## src/rtl/uart_pkg.sv

```systemverilog
// rtl/uart_pkg.sv - parity modes, FSM encodings and parity helper shared by the UART
package uart_pkg;

  localparam int PAR_NONE = 0;
  localparam int PAR_ODD  = 1;
  localparam int PAR_EVEN = 2;

  typedef enum logic [2:0] {TX_IDLE, TX_START, TX_DATA, TX_PARITY, TX_STOP} tx_state_e;
  typedef enum logic [2:0] {RX_IDLE, RX_START, RX_DATA, RX_PARITY, RX_STOP} rx_state_e;

  // Zero-extended upper bits do not change the XOR, so narrow words can be passed in.
  function automatic logic parity_bit(input logic [7:0] data, input int mode);
    return (mode == PAR_ODD) ? ~(^data) : ^data;
  endfunction

endpackage

```

## src/rtl/uart_fifo.sv

```systemverilog
// rtl/uart_fifo.sv - show-ahead RX FIFO; full-FIFO pushes are dropped unless a pop frees a slot
module uart_fifo
  import uart_pkg::*;
#(
  parameter int WIDTH = 8,
  parameter int DEPTH = 16
) (
  input  logic                     clk_i,
  input  logic                     rst_i,
  input  logic                     push_i,
  input  logic [WIDTH-1:0]         data_i,
  input  logic                     pop_i,
  output logic [WIDTH-1:0]         rd_data_o,
  output logic [$clog2(DEPTH):0]   count_o,
  output logic                     full_o,
  output logic                     empty_o
);

  localparam int AW = $clog2(DEPTH);
  localparam logic [AW-1:0] PTR_ONE = 1;
  localparam logic [AW:0]   CNT_ONE = 1;
  localparam logic [AW:0]   CNT_MAX = DEPTH;

  logic [WIDTH-1:0] mem_q [DEPTH];
  logic [AW-1:0]    wr_ptr_q, wr_ptr_d, rd_ptr_q, rd_ptr_d;
  logic [AW:0]      count_q, count_d;
  logic             do_push, do_pop;

  assign full_o    = (count_q == CNT_MAX);
  assign empty_o   = (count_q == '0);
  assign do_pop    = pop_i && !empty_o;
  assign do_push   = push_i && (!full_o || do_pop);
  assign rd_data_o = mem_q[rd_ptr_q];
  assign count_o   = count_q;

  always_comb begin
    wr_ptr_d = do_push ? wr_ptr_q + PTR_ONE : wr_ptr_q;
    rd_ptr_d = do_pop  ? rd_ptr_q + PTR_ONE : rd_ptr_q;
    count_d  = count_q;
    if (do_push && !do_pop) count_d = count_q + CNT_ONE;
    if (!do_push && do_pop) count_d = count_q - CNT_ONE;
  end

  always_ff @(posedge clk_i or posedge rst_i) begin
    if (rst_i) begin
      wr_ptr_q <= '0;
      rd_ptr_q <= '0;
      count_q  <= '0;
    end else begin
      wr_ptr_q <= wr_ptr_d;
      rd_ptr_q <= rd_ptr_d;
      count_q  <= count_d;
    end
  end

  always_ff @(posedge clk_i) begin
    if (do_push) mem_q[wr_ptr_q] <= data_i;
  end

endmodule

```

## src/rtl/uart_ctrl.sv

```systemverilog
// rtl/uart_ctrl.sv - UART with 16x oversampled TX/RX, RX FIFO and sticky error flags
module uart_ctrl #(
  parameter int CLK_HZ     = 50_000_000,
  parameter int BAUD       = 115200,
  parameter int DATA_BITS  = 8,
  parameter int PARITY     = 0,
  parameter int STOP_BITS  = 1,
  parameter int FIFO_DEPTH = 16
) (
  input  logic                         clk_50m,
  input  logic                         clear,
  input  logic                         tx_en,
  input  logic [DATA_BITS-1:0]         tx_data,
  input  logic                         tx_valid,
  output logic                         tx_ready,
  output logic                         tx,
  output logic                         tx_busy,
  input  logic                         rx,
  input  logic                         rx_en,
  output logic [DATA_BITS-1:0]         rx_data,
  output logic                         rx_valid,
  input  logic                         rx_ready,
  output logic [$clog2(FIFO_DEPTH):0]  rx_count,
  output logic                         parity_err,
  output logic                         frame_err,
  output logic                         overrun,
  input  logic                         err_clr
);
  import uart_pkg::*;

  localparam int DIV  = (CLK_HZ + BAUD * 8) / (BAUD * 16);
  localparam int DIVW = (DIV > 1) ? $clog2(DIV) : 1;
  localparam logic [DIVW-1:0] DIV_LAST = DIVW'(DIV - 1);
  localparam logic [DIVW-1:0] DIV_ONE  = 1;

  logic [DIVW-1:0] div_q, div_d;
  logic            tick, tx_start, run_q;

  tx_state_e              tx_state_q, tx_state_d;
  logic [3:0]             tx_tick_q, tx_tick_d;
  logic [2:0]             tx_bit_q, tx_bit_d;
  logic [DATA_BITS-1:0]   tx_shift_q, tx_shift_d;
  logic                   tx_par_q, tx_par_d, tx_q, tx_d, tx_bit_end;

  rx_state_e              rx_state_q, rx_state_d;
  logic [3:0]             rx_tick_q, rx_tick_d;
  logic [2:0]             rx_bit_q, rx_bit_d;
  logic [DATA_BITS-1:0]   rx_shift_q, rx_shift_d;
  logic                   rx_s1_q, rx_s2_q, rx_prev_q, rx_fall, rx_sample;
  logic                   rx_perr_q, rx_perr_d, rx_push, perr_set, ferr_set;
  logic                   parity_err_q, parity_err_d, frame_err_q, frame_err_d;
  logic                   overrun_q, overrun_d, fifo_full, fifo_empty, rx_pop;

  // Restarting the divider on TX capture makes every TX bit exactly 16*DIV clocks;
  // an RX frame in flight only sees its sample point shift by under one tick.
  assign tick    = (div_q == DIV_LAST);
  assign div_d   = (tx_start || tick) ? '0 : div_q + DIV_ONE;

  assign tx_ready   = tx_en && run_q && (tx_state_q == TX_IDLE);
  assign tx_busy    = (tx_state_q != TX_IDLE);
  assign tx         = tx_q;
  assign tx_bit_end = tick && (tx_tick_q == 4'd15);

  always_comb begin
    tx_state_d = tx_state_q;
    tx_tick_d  = tx_tick_q;
    tx_bit_d   = tx_bit_q;
    tx_shift_d = tx_shift_q;
    tx_par_d   = tx_par_q;
    tx_start   = 1'b0;
    if (tx_state_q != TX_IDLE && tick) tx_tick_d = tx_tick_q + 4'd1;
    case (tx_state_q)
      TX_IDLE: if (tx_valid && tx_ready) begin
        tx_start   = 1'b1;
        tx_shift_d = tx_data;
        tx_par_d   = parity_bit(8'(tx_data), PARITY);
        tx_tick_d  = '0;
        tx_bit_d   = '0;
        tx_state_d = TX_START;
      end
      TX_START: if (tx_bit_end) tx_state_d = TX_DATA;
      TX_DATA: if (tx_bit_end) begin
        tx_shift_d = tx_shift_q >> 1;
        if (tx_bit_q == 3'(DATA_BITS - 1)) begin
          tx_bit_d   = '0;
          tx_state_d = (PARITY != PAR_NONE) ? TX_PARITY : TX_STOP;
        end else begin
          tx_bit_d = tx_bit_q + 3'd1;
        end
      end
      TX_PARITY: if (tx_bit_end) tx_state_d = TX_STOP;
      TX_STOP: if (tx_bit_end) begin
        if (tx_bit_q == 3'(STOP_BITS - 1)) tx_state_d = TX_IDLE;
        else tx_bit_d = tx_bit_q + 3'd1;
      end
      default: tx_state_d = TX_IDLE;
    endcase
    case (tx_state_d)
      TX_START:  tx_d = 1'b0;
      TX_DATA:   tx_d = tx_shift_d[0];
      TX_PARITY: tx_d = tx_par_d;
      default:   tx_d = 1'b1;
    endcase
  end

  assign rx_fall   = rx_prev_q && !rx_s2_q;
  assign rx_sample = tick && (rx_tick_q == 4'd7);

  always_comb begin
    rx_state_d = rx_state_q;
    rx_tick_d  = rx_tick_q;
    rx_bit_d   = rx_bit_q;
    rx_shift_d = rx_shift_q;
    rx_perr_d  = rx_perr_q;
    rx_push    = 1'b0;
    perr_set   = 1'b0;
    ferr_set   = 1'b0;
    if (rx_state_q != RX_IDLE && tick) rx_tick_d = rx_tick_q + 4'd1;
    case (rx_state_q)
      RX_IDLE: if (rx_fall) begin
        rx_tick_d  = '0;
        rx_state_d = RX_START;
      end
      RX_START: if (rx_sample) begin
        if (rx_s2_q) begin
          rx_state_d = RX_IDLE;
        end else begin
          rx_bit_d   = '0;
          rx_perr_d  = 1'b0;
          rx_state_d = RX_DATA;
        end
      end
      RX_DATA: if (rx_sample) begin
        rx_shift_d = {rx_s2_q, rx_shift_q[DATA_BITS-1:1]};
        if (rx_bit_q == 3'(DATA_BITS - 1)) begin
          rx_state_d = (PARITY != PAR_NONE) ? RX_PARITY : RX_STOP;
        end else begin
          rx_bit_d = rx_bit_q + 3'd1;
        end
      end
      RX_PARITY: if (rx_sample) begin
        rx_perr_d  = (rx_s2_q != parity_bit(8'(rx_shift_q), PARITY));
        rx_state_d = RX_STOP;
      end
      RX_STOP: if (rx_sample) begin
        rx_push    = 1'b1;
        ferr_set   = !rx_s2_q;
        perr_set   = rx_perr_q;
        rx_state_d = RX_IDLE;
      end
      default: rx_state_d = RX_IDLE;
    endcase
    if (!rx_en) begin
      rx_state_d = RX_IDLE;
      rx_push    = 1'b0;
      perr_set   = 1'b0;
      ferr_set   = 1'b0;
    end
  end

  assign rx_pop       = rx_ready && !fifo_empty;
  assign parity_err_d = !err_clr && (parity_err_q || perr_set);
  assign frame_err_d  = !err_clr && (frame_err_q || ferr_set);
  assign overrun_d    = !err_clr && (overrun_q || (rx_push && fifo_full && !rx_pop));
  assign parity_err   = parity_err_q;
  assign frame_err    = frame_err_q;
  assign overrun      = overrun_q;
  assign rx_valid     = !fifo_empty;

  always_ff @(posedge clk_50m or posedge clear) begin
    if (clear) begin
      div_q        <= '0;
      run_q        <= 1'b0;
      tx_state_q   <= TX_IDLE;
      tx_tick_q    <= '0;
      tx_bit_q     <= '0;
      tx_shift_q   <= '0;
      tx_par_q     <= 1'b0;
      tx_q         <= 1'b1;
      rx_s1_q      <= 1'b1;
      rx_s2_q      <= 1'b1;
      rx_prev_q    <= 1'b1;
      rx_state_q   <= RX_IDLE;
      rx_tick_q    <= '0;
      rx_bit_q     <= '0;
      rx_shift_q   <= '0;
      rx_perr_q    <= 1'b0;
      parity_err_q <= 1'b0;
      frame_err_q  <= 1'b0;
      overrun_q    <= 1'b0;
    end else begin
      div_q        <= div_d;
      run_q        <= 1'b1;
      tx_state_q   <= tx_state_d;
      tx_tick_q    <= tx_tick_d;
      tx_bit_q     <= tx_bit_d;
      tx_shift_q   <= tx_shift_d;
      tx_par_q     <= tx_par_d;
      tx_q         <= tx_d;
      rx_s1_q      <= rx;
      rx_s2_q      <= rx_s1_q;
      rx_prev_q    <= rx_s2_q;
      rx_state_q   <= rx_state_d;
      rx_tick_q    <= rx_tick_d;
      rx_bit_q     <= rx_bit_d;
      rx_shift_q   <= rx_shift_d;
      rx_perr_q    <= rx_perr_d;
      parity_err_q <= parity_err_d;
      frame_err_q  <= frame_err_d;
      overrun_q    <= overrun_d;
    end
  end

  uart_fifo #(
    .WIDTH (DATA_BITS),
    .DEPTH (FIFO_DEPTH)
  ) u_fifo (
    .clk_i     (clk_50m),
    .rst_i     (clear),
    .push_i    (rx_push),
    .data_i    (rx_shift_q),
    .pop_i     (rx_pop),
    .rd_data_o (rx_data),
    .count_o   (rx_count),
    .full_o    (fifo_full),
    .empty_o   (fifo_empty)
  );

endmodule

```

## config.mk

```make
export PLATFORM = ihp-sg13g2
export DESIGN_NAME = uart_ctrl
export DESIGN_NICKNAME = d
export VERILOG_FILES = /design/src/rtl/uart_pkg.sv /design/src/rtl/uart_fifo.sv /design/src/rtl/uart_ctrl.sv
export SDC_FILE = /design/constraint.sdc
export NUM_CORES = 1
export LEC_CHECK = 0
export BUFFER_PORTS_ARGS = -buffer_cell sg13g2_buf_2
export CORE_ASPECT_RATIO = 1.1
export CORE_MARGIN = 20
export CORE_UTILIZATION = 55
export DETAILED_ROUTE_END_ITERATION = 6
export MAX_ROUTING_LAYER = Metal4
export PLACE_DENSITY = 0.78
export SLEW_MARGIN = 30
export SYNTH_ARGS = -nofsm -noshare
export SYNTH_HDL_FRONTEND = slang
export SYNTH_SLANG_ARGS = --single-unit
```

## constraint.sdc

```tcl
create_clock -name clk_50m -period 2 [get_ports clk_50m]
set_clock_uncertainty 0.15 [all_clocks]
set_input_delay 0.6 -clock clk_50m [delete_from_list [all_inputs] [get_ports clk_50m]]
set_output_delay 0.6 -clock clk_50m [all_outputs]
set_load 0.03 [all_outputs]
```

== Yosys cells after proc, flatten, opt, wreduce, memory -nomap -nowiden ==
Memory sizes are Yosys's and may differ from the RTL's.
Index checks and enable logic that the tools add are counted.

* Register bits: 64
* Memory bits (writable): 128
* Input port bits: 16
* Output and inout port bits: 20
* Logic and storage cells: 175
* Memories: 1

* $add $sub $neg: 9
* Eq/ne operators: 33
* Mux-type cells: 60
* Reduce and logical (&&, ||, !) cells: 49

{| class="wikitable"
|+ Memories
! name !! words !! bits a word !! rd ports !! clocked after memory_dff !! write ports !! RTL line !! RTL
|-
| u_fifo.mem_q || 16 || 8 || 1 || 0 || 1 || uart_fifo.sv:24 || <nowiki>logic [WIDTH-1:0] mem_q [DEPTH];</nowiki>
|}

{| class="wikitable"
|+ Operators by type and width
! cell !! count
|-
| two-way mux 3 bit || 23
|-
| one-hot mux 3 bit (5 select lines) || 2
|-
| two-way mux 4 bit || 6
|-
| equality test 3 x 2 -> 1 bit, second input constant || 6
|-
| logical AND 1 bit || 18
|-
| two-way mux 1 bit || 18
|-
| inequality test 3 bit, second input constant || 6
|-
| adder 4 x 1 -> 4 bit, second input constant || 4
|-
| two-way mux 8 bit || 2
|-
| inequality test 2 bit, second input constant || 8
|-
| one-hot mux 8 bit (2 select lines) || 1
|-
| XOR reduction 8 bit || 2
|-
| two-way mux 5 bit || 3
|-
| equality test 3 bit, second input constant || 4
|-
| adder 5 x 1 -> 5 bit, second input constant || 2
|-
| equality test 5 bit, second input constant || 2
|-
| AND reduction 5 bit || 2
|-
| equality test 3 x 1 -> 1 bit, second input constant || 3
|-
| logical NOT 3 bit || 3
|-
| one-hot mux 3 bit (3 select lines) || 1
|-
| nonzero test 3 bit || 3
|-
| nonzero test 2 bit || 4
|-
| logical NOT 1 bit || 7
|-
| adder 3 x 1 -> 3 bit, second input constant || 2
|-
| 15 further kinds || 19
|}

== Longest topological paths before layout ==
Gate-level depths: netlist of run 1.

* Word-level depth: 9
* Mapped depth: 10
* Depth with buffers taken out: 6

== By module ==
A second synthesis of run 1 with hierarchy kept.

* Cell total of the unflattened synthesis: 765
* Area, all modules: 16898.9 sq um

{| class="wikitable"
|+ By module, submodules not included
! module !! instances !! cells each !! area an instance (sq um) !! seq. area each (sq um)
|-
| uart_fifo || 1 || 508 || 12310.6 || 6907.4
|-
| uart_ctrl || 1 || 257 || 4588.3 || 2498.4
|}

== Least setup slack after synthesis of run 1 ==
No wires, ideal clock.

* Path type: register -> output
* Start: reg u_fifo.rd_ptr_q[0]
* End: out rx_data[0]
* Arrival time: 1.276 ns
* Setup slack: -0.026 ns
* Stages on the path, launching flop included: 5
* Path buffers: 2
* Cell sequence: dfrbpq_1 > buf_2 > buf_1 > mux4_1 > mux4_1

* Word-level cells in the longest chain between the ends: 1

{| class="wikitable"
|+ RTL lines
! element !! RTL line !! RTL
|-
| start, declared || uart_fifo.sv:25 || <nowiki>logic [AW-1:0] wr_ptr_q, wr_ptr_d, rd_ptr_q, rd_ptr_d;</nowiki>
|-
| start signal, assigned || uart_fifo.sv:51 || <nowiki>rd_ptr_q <= rd_ptr_d;</nowiki>
|-
| memory read (16 x 8 bit) || - ||
|-
| end, declared || uart_ctrl.sv:20 || <nowiki>output logic [DATA_BITS-1:0] rx_data,</nowiki>
|}

No other way between the ends.

== Final worst setup path of run 1 ==
* Start: reg u_fifo.rd_ptr_q[0]
* End: out rx_data[7]

The elaborated chain is that of the path after synthesis.

==> results of run 1 <==
==> worst paths after layout <==
path / to / slack (ns) / depth (start not counted)
max reg2reg: u_fifo.mem_q[14][4] / 0.20 / 8
min: rx_s2_q / 0.04 / 0
min reg2reg: rx_s2_q / 0.04 / 0
max in group asynchronous: tx_bit_q[0] / 0.92 / 4
max: rx_data[7] / -0.10 / 5
min in group asynchronous: rx_bit_q[2] / 0.33 / 2
==> worst reg2reg max path, stage by stage, from the launching register on <==
cell and delay [ns]:
dfrbpq_1 0.25, nand3b_1 0.17, or4_1 0.24, or4_1 0.28, buf_1 0.10, nor2_2 0.09, nand3_1 0.13, buf_4 0.14
mux2_1 0.15
==> layout make-up <==
| type | instances | area share [%] |
|---|---|---|
| sequential | 192 | 47.5 |
| tie | 129 | 4.73 |
| inverter | 26 | 0.733 |
| multi-input combinational | 421 | 32.6 |
| clock buffer | 49 | 7.60 |
| timing repair buffer | 124 | 6.79 |
==> logic make-up (layout without fill, tap and decap cells) <==
| family | Yosys count | count (layout) | share of synthesized area, % |
|---|---|---|---|
| xor gates and xnor gates | 37 | 37 | 3.24 |
| and+or+nand+nor | 151 | 151 | 8.43 |
| AOI/OAI and AO/OA | 58 | 58 | 3.34 |
| other | 1 | 129 | 0.0437 |
| DFF | 192 | 192 | 56.7 |
| muxes | 175 | 175 | 23.9 |
| buffers and inverters | 90 | 199 | 4.31 |
==> state kept, by name, indices dropped and copies added (netlist names), 4 cells and up <==
signal	cells
u_fifo.count_o	5
u_fifo.rd_ptr_q	4
rx_shift_q	8
div_q	5
u_fifo.wr_ptr_q	4
rx_tick_q	4
tx_tick_q	4
tx_shift_q	8
u_fifo.mem_q	128
==> placed cells by master, fill, tap and decap left out, types with 4 or more instances in the layout <==
| master | synthesis | final |
|---|---|---|
| nand3_1 | 18 | 18 |
| nor2_1 | 27 | 27 |
| buf_4 | 9 | 19 |
| nor4_1 | 6 | 6 |
| buf_1 | 40 | 56 |
| nand3b_1 | 4 | 4 |
| or4_1 | 4 | 4 |
| a22oi_1 | 8 | 8 |
| nor2b_1 | 9 | 9 |
| or2_1 | 6 | 6 |
| nand2b_1 | 9 | 9 |
| a21oi_1 | 18 | 18 |
| buf_2 | 14 | 37 |
| inv_1 | 25 | 24 |
| mux2_1 | 135 | 135 |
| dfrbpq_1 | 192 | 190 |
| nand2_1 | 32 | 32 |
| buf_16 | 0 | 18 |
| mux4_1 | 40 | 40 |
| buf_8 | 1 | 43 |
| and2_1 | 5 | 5 |
| tiehi | 1 | 129 |
| o21ai_1 | 29 | 29 |
| nand4_1 | 9 | 9 |
| xor2_1 | 13 | 13 |
| nor3_1 | 9 | 9 |
| xnor2_1 | 24 | 24 |
==> through the flow <==
step	hold slack (ns)	setup TNS, ns
after floorplan	0.0336	0
after global placement	0.0349	-0.527
after detailed placement	0.0353	-2.13
after CTS	0.0431	-0.858
after global routing	0.0508	-1.23
final	0.0428	-0.673
==> repair_timing <==
item / 4_1_cts / 5_1_grt
endpoints found under the setup margin: 8 / 8
gates resized for setup: 25 / 1
setup buffers: 1 / 0
hold buffers: 0 / 0
==> power by group <==
group / internal, mW / switching (mW)
combinational: 1.21 / 0.665
sequential: 5.53 / 0.147
clock: 2.37 / 1.14
==> metal layers <==
metal,up-vias,global-route usage (%)
Metal5,-,-
Metal3,92,11.6
Metal2,2700,22.7
Metal1,3040,-
Metal4,0,0.109
==> flow_summary_export.csv, run 1 <==
group,metric,value,unit
clock_tree,path_clk_slew,0.03,ns
yosys,synth.most_common_cell,"dfrbpq_1",
sta,setup_ws,-0.101,ns
global_route,grtUsageTotal,11.5,%
sta,max_freq,0.476,GHz
setup_path,path_cells,"buf_8 > buf_8 > mux4_1 > mux4_1 > buf_4",
sta,setup_viol,8,
yosys,synth_ff_type,"dfrbpq_1",
routing,drcViolationCount,0,
sta,finalCritPeriodShare,105,%
yosys,seq_area_frac_synth,56.7,%
clock_tree,numCtsBuffers,49,
sta,worst_pin_slew,0.319,ns
routing,wl_per_cell,28.9,um
yosys,syn_inst,704,
setup_path,slowest_stage,"mux4_1",
routing,wl,27200,um
sta,fin_crit,2.10,ns
floorplanning,taps,0,
layout,drive_gt1_share,13.7,%
global_route,grt_pass1_vias,6167,
yosys,synth_cell_types,37,
outcome,violations,"max-fanout violations, negative setup slack",
yosys,netlist.area_leader.share,56.7,%
yosys,syn-cell-area,16600,um^2
setup_path,cp_num_buf_inv,3,
power_and_ir_drop,vdd_drop_max,10.7,mV
placed_design,placed_cell_area,18100,um^2
placed_design,dpl.hpwl,20100,um
routing,wl_metal4,433,um
floorplanning,coreArea,29300,um^2
layout,stdcell_area,19800,um^2
yosys,synth_common_cells,"dfrbpq_1, mux2_1, buf_1, mux4_1, nand2_1",
routing,wl_metal3,10800,um
layout,postLayoutCoreUtil,67.5,%
routing,wl_metal2,15900,um
routing,vias_per_cell,6.20,
clock_tree,cts_root_buf,"buf_8",
layout,insertedDiodeCount,0,
setup_path,cpPeakStageDelay,0.26,ns
hold_path,holdCritPathClass,"reg2reg",
placed_design,io_buffer_count,35,
hold_path,min_from,"rx_s1_q",
floorplanning,die-area,45700,um^2
setup_path,rr_startpoint,"rx_tick_q[1]",
global_route,grt_max_degree,17,
floorplanning,initial_core_util,56.6,%
clock_tree,htree_num_levels,5,
clock_tree,cts.path.max_buffers,3,
yosys,synth_seq_cells,192,
layout,multiInputGateArea,6460,um^2
yosys,yosysTopAreaCell,"dfrbpq_1",
setup_path,arrival,1.35,ns
sta,rsz0062_at_grt,"yes",
power_and_ir_drop,power,11.1,mW
clock_tree,tritoncts,"done",
global_route,antenna_found_initial,0,
routing,dr_total_vias,5832,
routing,dr.pass1.iters,4,
floorplanning,die-width,206,um
placed_design,pre_cts_slack,-0.0804,ns
layout,fin_nets,959,
power_and_ir_drop,powerDensity,559,nW/um^2
yosys,synthTopCellsByArea,"dfrbpq_1, mux2_1, mux4_1",
yosys,yosys_warnings,1,
sta,finalHoldViolations,0,
placed_design,place_congestion,0.651,
global_route,grt_pass1_wl,42900,um
routing,top_layer_used,"Metal4",
routing,drtIter0Drc,295,
setup_path,crit_fanout,8,
outcome,status,"finished, violations left",
setup_path,required,1.25,ns
layout,instances_no_fill,941,
global_route,grt.overflow.total,0,
setup_path,critPathLaunch,"u_fifo.rd_ptr_q[0]",
placed_design,dpl.cell_count,891,
layout,final-seq-area,9410,um^2
floorplanning,die_h,222,um
power_and_ir_drop,p_leak,736,nW
setup_path,end_kind,"output port",
sta,drv_fanout,1,
setup_path,critical_path.top_delay_family,"multiplexers",
setup_path,path_class,"reg2out",
routing,antenna_left,0,
clock_tree,insertion_delay,0.37,ns
floorplanning,rows,47,
setup_path,crit_path_start_kind,"flop",
floorplanning,ioPinCount,36,
sta,slew_viol_final,0,
run,cap_viol_max_count,0,
yosys,syn_area_per_cell,23.6,um^2
layout,area_growth,19.4,%
layout,fill_cells,1275,
clock_tree,cts_sinks,192,
sta,relSlewSlack,87.3,%
Power figures use the tool's default switching activity.
==> run 2, diff against run 1 <==
--- a/config.mk
+++ b/config.mk
@@ -7,5 +7,5 @@
 export LEC_CHECK = 0
 export BUFFER_PORTS_ARGS = -buffer_cell sg13g2_buf_2
-export CORE_ASPECT_RATIO = 1.1
+export CORE_ASPECT_RATIO = 1.5
 export CORE_MARGIN = 20
 export CORE_UTILIZATION = 55
==> constraint.sdc (replaced) <==
create_clock -name clk_50m -period 2 [get_ports clk_50m]
set_clock_uncertainty 0.15 [all_clocks]
set_input_delay 0.2 -clock clk_50m [delete_from_list [all_inputs] [get_ports clk_50m]]
set_output_delay 0.2 -clock clk_50m [all_outputs]
set_load 0.03 [all_outputs]
==> run 2 against run 1 <==
  * The flow finishes with violations (max-fanout violations)
  * Routed wire length increased by 3.2%
  * Critical path type unchanged
  * Sequential share of layout area up 0.43 points
  * First-iteration DRC count increased by 4.4%
  * Die area up 0.59%
  * Utilization shrank 0.84 points
  * Sequential cell count unchanged
  * Worst hold slack got worse by 0.021 ns
  * Design area shrank 0.90%
  * Fmax rose by 12%
  * Register-to-register slack lost 0.07 ns
  * Count of clock-buffer cells in the layout unchanged
==> flow_summary_export.csv, run 2 (synthesis results as in run 1) <==
group,metric,value,unit
setup_path,rr_startpoint,"rx_state_q[1]",
layout,drive_gt1_share,11.4,%
sta,slew_viol_final,0,
routing,wl_per_cell,29.7,um
routing,wl,28000,um
outcome,status,"finished, violations left",
layout,top_regs,"u_fifo.mem_q x128, rx_shift_q x8, tx_shift_q x8",
setup_path,path_class,"reg2out",
clock_tree,numCtsBuffers,49,
layout,area_growth,18.3,%
floorplanning,ioPinCount,36,
run,cap_viol_max_count,0,
clock_tree,cts_root_buf,"buf_8",
layout,layout_commonest_cell,"dfrbpq_1",
layout,top_register,"u_fifo.mem_q",
global_route,grt_max_degree,17,
setup_path,crit_fanout,7,
setup_path,cp_num_buf_inv,2,
setup_path,arrival,1.53,ns
routing,drcViolationCount,0,
global_route,antenna_found_initial,0,
setup_path,critical_path.top_delay_family,"multiplexers",
clock_tree,tritoncts,"done",
clock_tree,insertion_delay,0.37,ns
setup_path,end_kind,"output port",
sta,rsz0062_at_grt,"no",
clock_tree,cts_sinks,192,
setup_path,cp-endpoint,"rx_data[5]",
layout,fill_cells,1257,
outcome,violations,"max-fanout violations",
global_route,grt_pass1_vias,6182,
floorplanning,coreArea,29400,um^2
sta,finalCritPeriodShare,94.2,%
global_route,grt_pass1_wl,44000,um
floorplanning,taps,0,
floorplanning,die_h,253,um
global_route,grt.overflow.total,0,
layout,insertedDiodeCount,0,
power_and_ir_drop,vdd_drop_max,11.3,mV
hold_path,holdCritPathClass,"in2async",
routing,dr.pass1.iters,4,
setup_path,crit_path_start_kind,"flop",
global_route,grtUsageTotal,11.5,%
sta,relSlewSlack,86.1,%
routing,dr_total_vias,5990,
setup_path,reg2reg_slack,0.13,ns
clock_tree,htree_num_levels,5,
placed_design,io_buffer_count,35,
setup_path,required,1.65,ns
routing,vias_per_cell,6.35,
sta,max_freq,0.531,GHz
clock_tree,cts.path.max_buffers,3,
layout,postLayoutCoreUtil,66.7,%
placed_design,dpl.hpwl,21000,um
setup_path,cp.depth,4,
sta,worst_pin_slew,0.348,ns
sta,setup_tns,0,ns
setup_path,critPathLaunch,"u_fifo.rd_ptr_q[0]",
clock_tree,path_clk_slew,0.03,ns
floorplanning,die-width,182,um
power_and_ir_drop,p_leak,757,nW
sta,drv_fanout,1,
layout,final_cell_mix,"dfrbpq_1, mux2_1, tiehi, buf_1, buf_2",
routing,drtIter0Drc,308,
power_and_ir_drop,powerDensity,558,nW/um^2
setup_path,slowest_stage,"mux4_1",
sta,finalHoldViolations,0,
floorplanning,rows,55,
setup_path,rr_endpoint,"u_fifo.mem_q[1][5]",
sta,fin_crit,1.88,ns
sta,whs,0.0215,ns
setup_path,cpPeakStageDelay,0.34,ns
setup_path,rr_worst_depth,6,
floorplanning,die-area,46000,um^2
layout,largest_reg_flops,128,
sta,setup_viol,0,
placed_design,place_congestion,0.617,
setup_path,path_cells,"buf_1 > mux4_1 > mux4_1 > buf_2",
layout,fin_nets,962,
floorplanning,initial_core_util,56.4,%
setup_path,crit_top_cell,"mux4_1",
routing,antenna_left,0,
[run 2: cell type report]
type                            instances  area (um^2)  share of cell area [%]
Clock buffer                           49         1500                    7.66
Inverter                               26          143                   0.730
Multi-Input combinational cell        421         6460                    32.9
Sequential cell                       192         9410                    47.9
Tie cell                              129          936                    4.77
Timing Repair Buffer                  127         1170                    5.95
[run 2: how the worst min path moves through the flow]
| stage | start | end | slack [ns] | cells after the start |
|---|---|---|---|---|
| after floorplan | rx_s1_q | rx_s2_q | 0.03 | 0 |
| after global placement | rx_s1_q | rx_s2_q | 0.04 | 0 |
| after detailed placement | rx_s1_q | rx_s2_q | 0.04 | 0 |
| after CTS | clear | rx_tick_q[3] | 0.01 | 2 |
| after global routing | clear | rx_tick_q[2] | 0.02 | 2 |
| final | clear | rx_tick_q[2] | 0.02 | 2 |
[run 2: power by group]
part | internal (mW) | switching (mW) | total, mW
logic | 1.11 | 0.602 | 1.71
registers | 5.53 | 0.198 | 5.73
clock network | 2.37 | 1.14 | 3.51
[run 2: metal layers]
layer	up-vias	GRT usage (%)	routed length, um
Metal1	3045	-	-
Metal2	2781	23.7	16700
Metal3	164	10.8	10400
Metal4	0	0.241	908
Metal5	-	-	0
[run 2: worst reg2reg max path, stage delays in order (launching register included)]
cell      delay [ns]
dfrbpq_1        0.22
or2_1           0.15
or4_1           0.27
or4_1           0.23
nor4_1          0.21
buf_1           0.29
mux2_1          0.22
[run 2: repair_timing]
| item | in CTS | in global routing |
|---|---|---|
| pin swaps | 0 | 1 |
| cloned | 0 | 0 |
| hold buffers | 12 | 0 |
| hold endpoints to repair | 17 | 0 |
| gates resized for setup | 2 | 5 |
| setup endpoints to repair | 1 | 12 |
| setup buffers | 0 | 2 |
[run 2: per-stage QoR]
| step | setup WS (ns) | cell area (um^2) | instances | power (mW) |
|---|---|---|---|---|
| floorplan | 0.321 | 17500 | 832 | 7.15 |
| global placement | 0.112 | 17900 | 881 | 7.39 |
| detailed placement | 0.110 | 17900 | 881 | 7.44 |
| CTS | 0.0125 | 19600 | 942 | 11.0 |
| global route | 0.0259 | 19600 | 944 | 11.3 |
| finish | 0.117 | 19600 | 944 | 11.0 |
